File: config.mk
export PLATFORM = ihp-sg13g2
export DESIGN_NAME = core_cacheop_sched
export DESIGN_NICKNAME = d
export VERILOG_FILES = /design/src/rtl/core_cacheop_sched_pkg.sv /design/src/rtl/core_cacheop_sched_queue.sv /design/src/rtl/core_cacheop_sched.sv
export SDC_FILE = /design/constraint.sdc
export NUM_CORES = 1
export LEC_CHECK = 0
export BUFFER_PORTS_ARGS = -buffer_cell sg13g2_buf_2
export CAP_MARGIN = 30
export CORE_UTILIZATION = 50
export CTS_CLUSTER_SIZE = 5
export DETAILED_ROUTE_END_ITERATION = 6
export GPL_TIMING_DRIVEN = 0
export PLACE_DENSITY = 0.71
export SYNTH_ARGS = -nofsm -noshare
export SYNTH_HDL_FRONTEND = slang
export SYNTH_SLANG_ARGS = --single-unit
export TNS_END_PERCENT = 100
File: constraint.sdc
create_clock -name clk -period 2.6 [get_ports clk]
set_input_delay 0.26 -clock clk [delete_from_list [all_inputs] [get_ports clk]]
set_output_delay 0.26 -clock clk [all_outputs]
set_load 0.05 [all_outputs]
File: src/rtl/core_cacheop_sched_pkg.sv
// Shared cacheop types: op encodings, queue entry and scheduler FSM states.
// The SWEEP state exists only when CACHEOP_SWEEP_EN is defined.
package core_cacheop_sched_pkg;

   typedef enum logic [1:0] {
      OP_IDX_STORE_TAG = 2'b00,
      OP_IDX_INV       = 2'b01,
      OP_HIT_INV       = 2'b10,
      OP_RSVD          = 2'b11
   } cacheop_e;

   typedef struct packed {
      cacheop_e    op;
      logic [31:0] addr;
   } cacheop_t;

   typedef enum logic [1:0] {
      ST_IDLE  = 2'd0,
      ST_ISSUE = 2'd1
`ifdef CACHEOP_SWEEP_EN
      ,
      ST_SWEEP = 2'd2
`endif
   } sched_state_e;

endpackage

File: src/rtl/core_cacheop_sched_queue.sv
// Two-entry request FIFO; push while full is accepted only together with a pop.
module cacheop_queue
   import core_cacheop_sched_pkg::*;
(
   input  logic     clk,
   input  logic     rst,
   input  logic     push_i,
   input  cacheop_t data_i,
   input  logic     pop_i,
   output cacheop_t data_o,
   output logic     empty_o,
   output logic     full_o
);

   cacheop_t   mem [2];
   logic       wr_ptr;
   logic       rd_ptr;
   logic [1:0] count;
   logic       push_ok;
   logic       pop_ok;

   assign empty_o = (count == 2'd0);
   assign full_o  = (count == 2'd2);
   assign pop_ok  = pop_i && !empty_o;
   assign push_ok = push_i && (!full_o || pop_ok);
   assign data_o  = mem[rd_ptr];

   // NOTE: storage is not reset; count gates every read so stale entries are never used.
   always_ff @(posedge clk) begin
      if (push_ok) mem[wr_ptr] <= data_i;
   end

   // NOTE: sequential state uses non-blocking assignments so every flop samples pre-edge values.
   always_ff @(posedge clk or posedge rst) begin
      if (rst) begin
         wr_ptr <= 1'b0;
         rd_ptr <= 1'b0;
         count  <= 2'd0;
      end else begin
         if (push_ok) wr_ptr <= ~wr_ptr;
         if (pop_ok)  rd_ptr <= ~rd_ptr;
         count <= count + {1'b0, push_ok} - {1'b0, pop_ok};
      end
   end

endmodule

File: src/rtl/core_cacheop_sched.sv
// I-cache cacheop scheduler: queues back-end ops and issues them with valid/ready.
// Optional whole-cache invalidate sweep enabled by defining CACHEOP_SWEEP_EN.
module core_cacheop_sched
   import core_cacheop_sched_pkg::*;
#(
   parameter int SET_NUM    = 256,
   parameter int WAY_NUM    = 2,
   parameter int LINE_BYTES = 16
) (
   input  logic        clk,
   input  logic        rst,
   input  logic        req_valid_i,
   output logic        req_ready_o,
   input  logic [1:0]  req_op_i,
   input  logic [31:0] req_addr_i,
   input  logic        sweep_i,
   output logic        cache_valid_o,
   input  logic        cache_ready_i,
   output logic [1:0]  cache_op_o,
   output logic [31:0] cache_addr_o,
   output logic        busy_o,
   output logic        done_o
);

   sched_state_e state_q, state_d;
   cacheop_t     iss_q;
   cacheop_t     req_ent;
   cacheop_t     q_head;
   logic         q_empty;
   logic         q_full;
   logic         q_pop;
   logic         iss_load;

   assign req_ent.op   = cacheop_e'(req_op_i);
   assign req_ent.addr = req_addr_i;
   assign req_ready_o  = !q_full;

   cacheop_queue u_queue (
      .clk     (clk),
      .rst     (rst),
      .push_i  (req_valid_i && req_ready_o),
      .data_i  (req_ent),
      .pop_i   (q_pop),
      .data_o  (q_head),
      .empty_o (q_empty),
      .full_o  (q_full)
   );

`ifdef CACHEOP_SWEEP_EN
   localparam int OFF_W = $clog2(LINE_BYTES);
   localparam int SET_W = $clog2(SET_NUM);
   localparam int WAY_W = $clog2(WAY_NUM);

   logic             sweep_pend_q;
   logic             sweep_start;
   logic             sweep_step;
   logic [SET_W-1:0] set_cnt_q;
   logic [WAY_W-1:0] way_cnt_q;
   logic [31:0]      sweep_addr;
   logic             sweep_last;

   assign sweep_last = (&set_cnt_q) && (&way_cnt_q);

   always_comb begin
      sweep_addr = '0;
      sweep_addr[OFF_W +: SET_W] = set_cnt_q;
      sweep_addr[WAY_W-1:0]      = way_cnt_q;
   end

   // A pulse arriving while a sweep is pending or running is absorbed.
   always_ff @(posedge clk or posedge rst) begin
      if (rst) begin
         sweep_pend_q <= 1'b0;
         set_cnt_q    <= '0;
         way_cnt_q    <= '0;
      end else begin
         if (sweep_start)                          sweep_pend_q <= 1'b0;
         else if (sweep_i && state_q != ST_SWEEP)  sweep_pend_q <= 1'b1;
         if (sweep_step) begin
            way_cnt_q <= way_cnt_q + 1'b1;
            if (&way_cnt_q) set_cnt_q <= set_cnt_q + 1'b1;
         end
      end
   end
`else
   localparam int unused_cfg = SET_NUM + WAY_NUM + LINE_BYTES;
   logic unused_sweep;
   assign unused_sweep = sweep_i;
`endif

   // NOTE: every always_comb output gets a default first so no latch is inferred.
   always_comb begin
      state_d       = state_q;
      q_pop         = 1'b0;
      iss_load      = 1'b0;
      done_o        = 1'b0;
      cache_valid_o = 1'b0;
      cache_op_o    = OP_IDX_STORE_TAG;
      cache_addr_o  = '0;
`ifdef CACHEOP_SWEEP_EN
      sweep_start   = 1'b0;
      sweep_step    = 1'b0;
`endif
      case (state_q)
         ST_IDLE: begin
`ifdef CACHEOP_SWEEP_EN
            if (sweep_pend_q) begin
               sweep_start = 1'b1;
               state_d     = ST_SWEEP;
            end else
`endif
            if (!q_empty) begin
               q_pop = 1'b1;
               if (q_head.op == OP_RSVD) begin
                  done_o = 1'b1;
               end else begin
                  iss_load = 1'b1;
                  state_d  = ST_ISSUE;
               end
            end
         end
         ST_ISSUE: begin
            cache_valid_o = 1'b1;
            cache_op_o    = iss_q.op;
            cache_addr_o  = iss_q.addr;
            if (cache_ready_i) begin
               done_o  = 1'b1;
               state_d = ST_IDLE;
            end
         end
`ifdef CACHEOP_SWEEP_EN
         ST_SWEEP: begin
            cache_valid_o = 1'b1;
            cache_op_o    = OP_IDX_INV;
            cache_addr_o  = sweep_addr;
            if (cache_ready_i) begin
               sweep_step = 1'b1;
               if (sweep_last) begin
                  done_o  = 1'b1;
                  state_d = ST_IDLE;
               end
            end
         end
`endif
         default: state_d = ST_IDLE;
      endcase
   end

   always_ff @(posedge clk or posedge rst) begin
      if (rst) begin
         state_q <= ST_IDLE;
         iss_q   <= '0;
      end else begin
         state_q <= state_d;
         if (iss_load) iss_q <= q_head;
      end
   end

   assign busy_o = !q_empty || (state_q != ST_IDLE)
`ifdef CACHEOP_SWEEP_EN
                   || sweep_pend_q
`endif
                   ;

endmodule

==> flow_summary.json <==
{
  "row_count": 34,
  "slew_violations": 0,
  "core_um2": 16900,
  "grt_pass1_wl_um": 21920,
  "die_y_um": 166.8,
  "muxShareOfSynthArea": 0.2818,
  "grt_max_degree": 17,
  "grt.total_usage": 0.07151,
  "grt_overflow": 0,
  "io_pins": 77,
  "dr.pass1.iters": 4,
  "ys_ff_latch": 107,
  "dieArea_um2": 27840,
  "ir_drop_mv": 7.346,
  "via_count": 2803,
  "yosys_most_used_dff": "dfrbpq_1",
  "hold_class": "in2reg",
  "yosysSeqAreaShare": 0.6031,
  "crit_arrival_ns": 1.79,
  "antenna_found_initial": 0,
  "setup_viol": 0,
  "grt_pass1_vias": 3072,
  "synth_top_area_share": 0.6031,
  "yosys.area.top_type": "dfrbpq_1",
  "fanout_violations": 1,
  "synth_compound_area_frac": 0.01148,
  "finalHoldViolCount": 0,
  "status": "finished with violations",
  "ant_nets": 0,
  "fin_crit_sh": 0.7886,
  "combinationalPowerShare": 0.369,
  "drive_above_1_share": 0.2004,
  "vias_per_cell": 5.349,
  "globalplace.congestion": 0.4952,
  "nWellTaps": 0,
  "netlist_area_um2": 8691,
  "wirelength_um": 14280,
  "p_per_area_nw_per_um2": 688.0,
  "worstMarginPinSlew_ns": 0.2817,
  "synth_comb_area_leader": "multiplexers",
  "diodes": 0,
  "avgRoutedWirePerCell_um": 27.24,
  "fmax_mhz": 487.7,
  "drt_iter0_drc": 108,
  "synth_most_common_cell": "mux2_1",
  "clkPwrFrac": 0.119,
  "total_power_w": 0.007186,
  "clkLatencyLatePin_ns": 0.34,
  "cts_buffers": 17,
  "syn_avg_cell_area_um2": 25.79,
  "drc": 0,
  "hpwl_um": 11120,
  "cts_buffer_depth": 2,
  "cts-root-buf": "buf_4",
  "port_buffers": 75,
  "post_cts_resized": 0,
  "ctsHoldBuffers": 0,
  "synth.distinct_cells": 22,
  "violations": "fanout limit",
  "cts.sinks": 107,
  "fin_crit_ns": 2.050,
  "postCtsSetupRepairBufs": 0,
  "post-route-util": 0.6179,
  "p_int_w": 0.005306,
  "synthTopCellsByArea": "dfrbpq_1 60%, mux2_1 28%, and2_1 3.4%",
  "worstPathMaxFanout": 8,
  "path_class": "reg2out",
  "initial_core_util": 0.5142,
  "power_switching_w": 0.001879,
  "power_frac_seq": 0.512,
  "cts_tree": "built",
  "skew_ns": 0.01029,
  "synth_cells": 337,
  "synth_xor_area_frac": 0.001670,
  "end_kind": "output port",
  "drv_cap": 0,
  "areaGrowthSynthToFinish_pct": 20.17,
  "h-tree-depth": 4,
  "synth_common_cells": "135 x mux2_1, 107 x dfrbpq_1, 33 x and2_1, 8 x buf_1, 8 x inv_1",
  "worstPathRequired_ns": 2.34,
  "relSlewSlack": 0.8876,
  "die_w_um": 166.8,
  "yosys_warnings": 1,
  "rsz0062_at_grt": "no",
  "cts.clk_slew.worst_paths_ns": 0.04,
  "netSwitchingFraction": 0.2615,
  "power.leakage_nw": 481.4,
  "fin_nets": 560,
  "setup_tns_ns": 0,
  "start_kind": "flip-flop",
  "synth-simple-area-share": 0.05553
}
## state kept, by name, indices dropped and copies added (netlist names)
name            count
iss_q              34
u_queue.rd_ptr      1
u_queue.wr_ptr      1
u_queue.mem        68
state_q             1
u_queue.count       2
## cells in the final DEF, fill, tap and decap left out, types with 2 or more instances in the layout
cell type	Yosys	layout
inv_1	8	13
nand2b_1	3	3
and2_1	33	33
or3_1	2	2
buf_2	5	80
nor2b_1	2	2
mux2_1	135	135
buf_4	3	4
nor3_1	3	3
buf_8	1	17
a21oi_1	4	4
dfrbpq_1	107	107
nand3_1	3	3
buf_16	4	4
nand2_1	4	4
tiehi	1	68
buf_1	8	31
nor2_1	4	4
o21ai_1	4	4
## final cells by class
type	count	area (µm²)
Inverter	8	43.55
Sequential cell	107	5242
Timing Repair Buffer	98	847.3
Buffer	21	352.0
Multi-Input combinational cell	200	3046
Tie cell	68	493.5
Clock inverter	5	27.22
Fill cell	811	6459
Clock buffer	17	391.9
## metal layers
metal | vias to the layer above | global-route usage | routed length (µm)
Metal4 | 2 | 0 | 174
Metal3 | 30 | 0.1162 | 6459
Metal1 | 1560 | - | -
Metal5 | - | 0 | 24
Metal2 | 1211 | 0.1767 | 7617
## final timing paths
| check | slack [ns] | from | cells after the start | to |
|---|---|---|---|---|
| setup / recovery | 0.55 | u_queue.rd_ptr$_DFFE_PP0P_ | 8 | done_o |
| hold / removal | 0.11 | req_addr_i[28] | 2 | u_queue.mem[1][28]$_DFFE_PP_ |
| setup reg to reg | 0.84 | u_queue.rd_ptr$_DFFE_PP0P_ | 8 | iss_q[7]$_DFFE_PP0P_ |
| hold reg to reg | 0.30 | iss_q[33]$_DFFE_PP0P_ | 2 | iss_q[33]$_DFFE_PP0P_ |
| max in group asynchronous | 1.81 | rst | 4 | u_queue.count[1]$_DFF_PP0_ |
| min in group asynchronous | 0.19 | rst | 2 | iss_q[9]$_DFFE_PP0P_ |
## power by group through the flow
stage	clock, W	combinational [W]	sequential [W]
after floorplan	0	0.00210	0.00361
after global placement	0	0.00257	0.00368
after detailed placement	0	0.00267	0.00371
after CTS	0.000877	0.00269	0.00368
after global routing	0.000930	0.00285	0.00374
final	0.000855	0.00265	0.00368
## per-stage QoR
step                      setup slack (ns)  instance area [µm²]  instances  hold WS [ns]
after global placement              0.9791                 9858        479        0.2858
after CTS                           0.5336                10440        524       0.09667
after floorplan                      1.298                 9177        404        0.2716
after global routing                0.3930                10440        524       0.06147
after detailed placement            0.8156                10020        502        0.2945
final                               0.5495                10440        524        0.1104
## cell families (layout without fill, tap and decap cells)
kind of cell | after synthesis | count (layout)
AOI/OAI and AO/OA | 10 | 10
DFF | 107 | 107
other | 1 | 68
and+or+nand+nor | 54 | 54
buffers and inverters | 29 | 149
xor gates and xnor gates | 1 | 1
muxes | 135 | 135
## worst max-delay path: stages (launching register included)
cell and delay, ns:
dfrbpq_1 0.21, buf_16 0.09, buf_1 0.20, buf_1 0.18, buf_1 0.26, nand3_1 0.12
o21ai_1 0.07, a21o_1 0.15, buf_2 0.15
No activity file was read; power rests on OpenSTA's default activity.
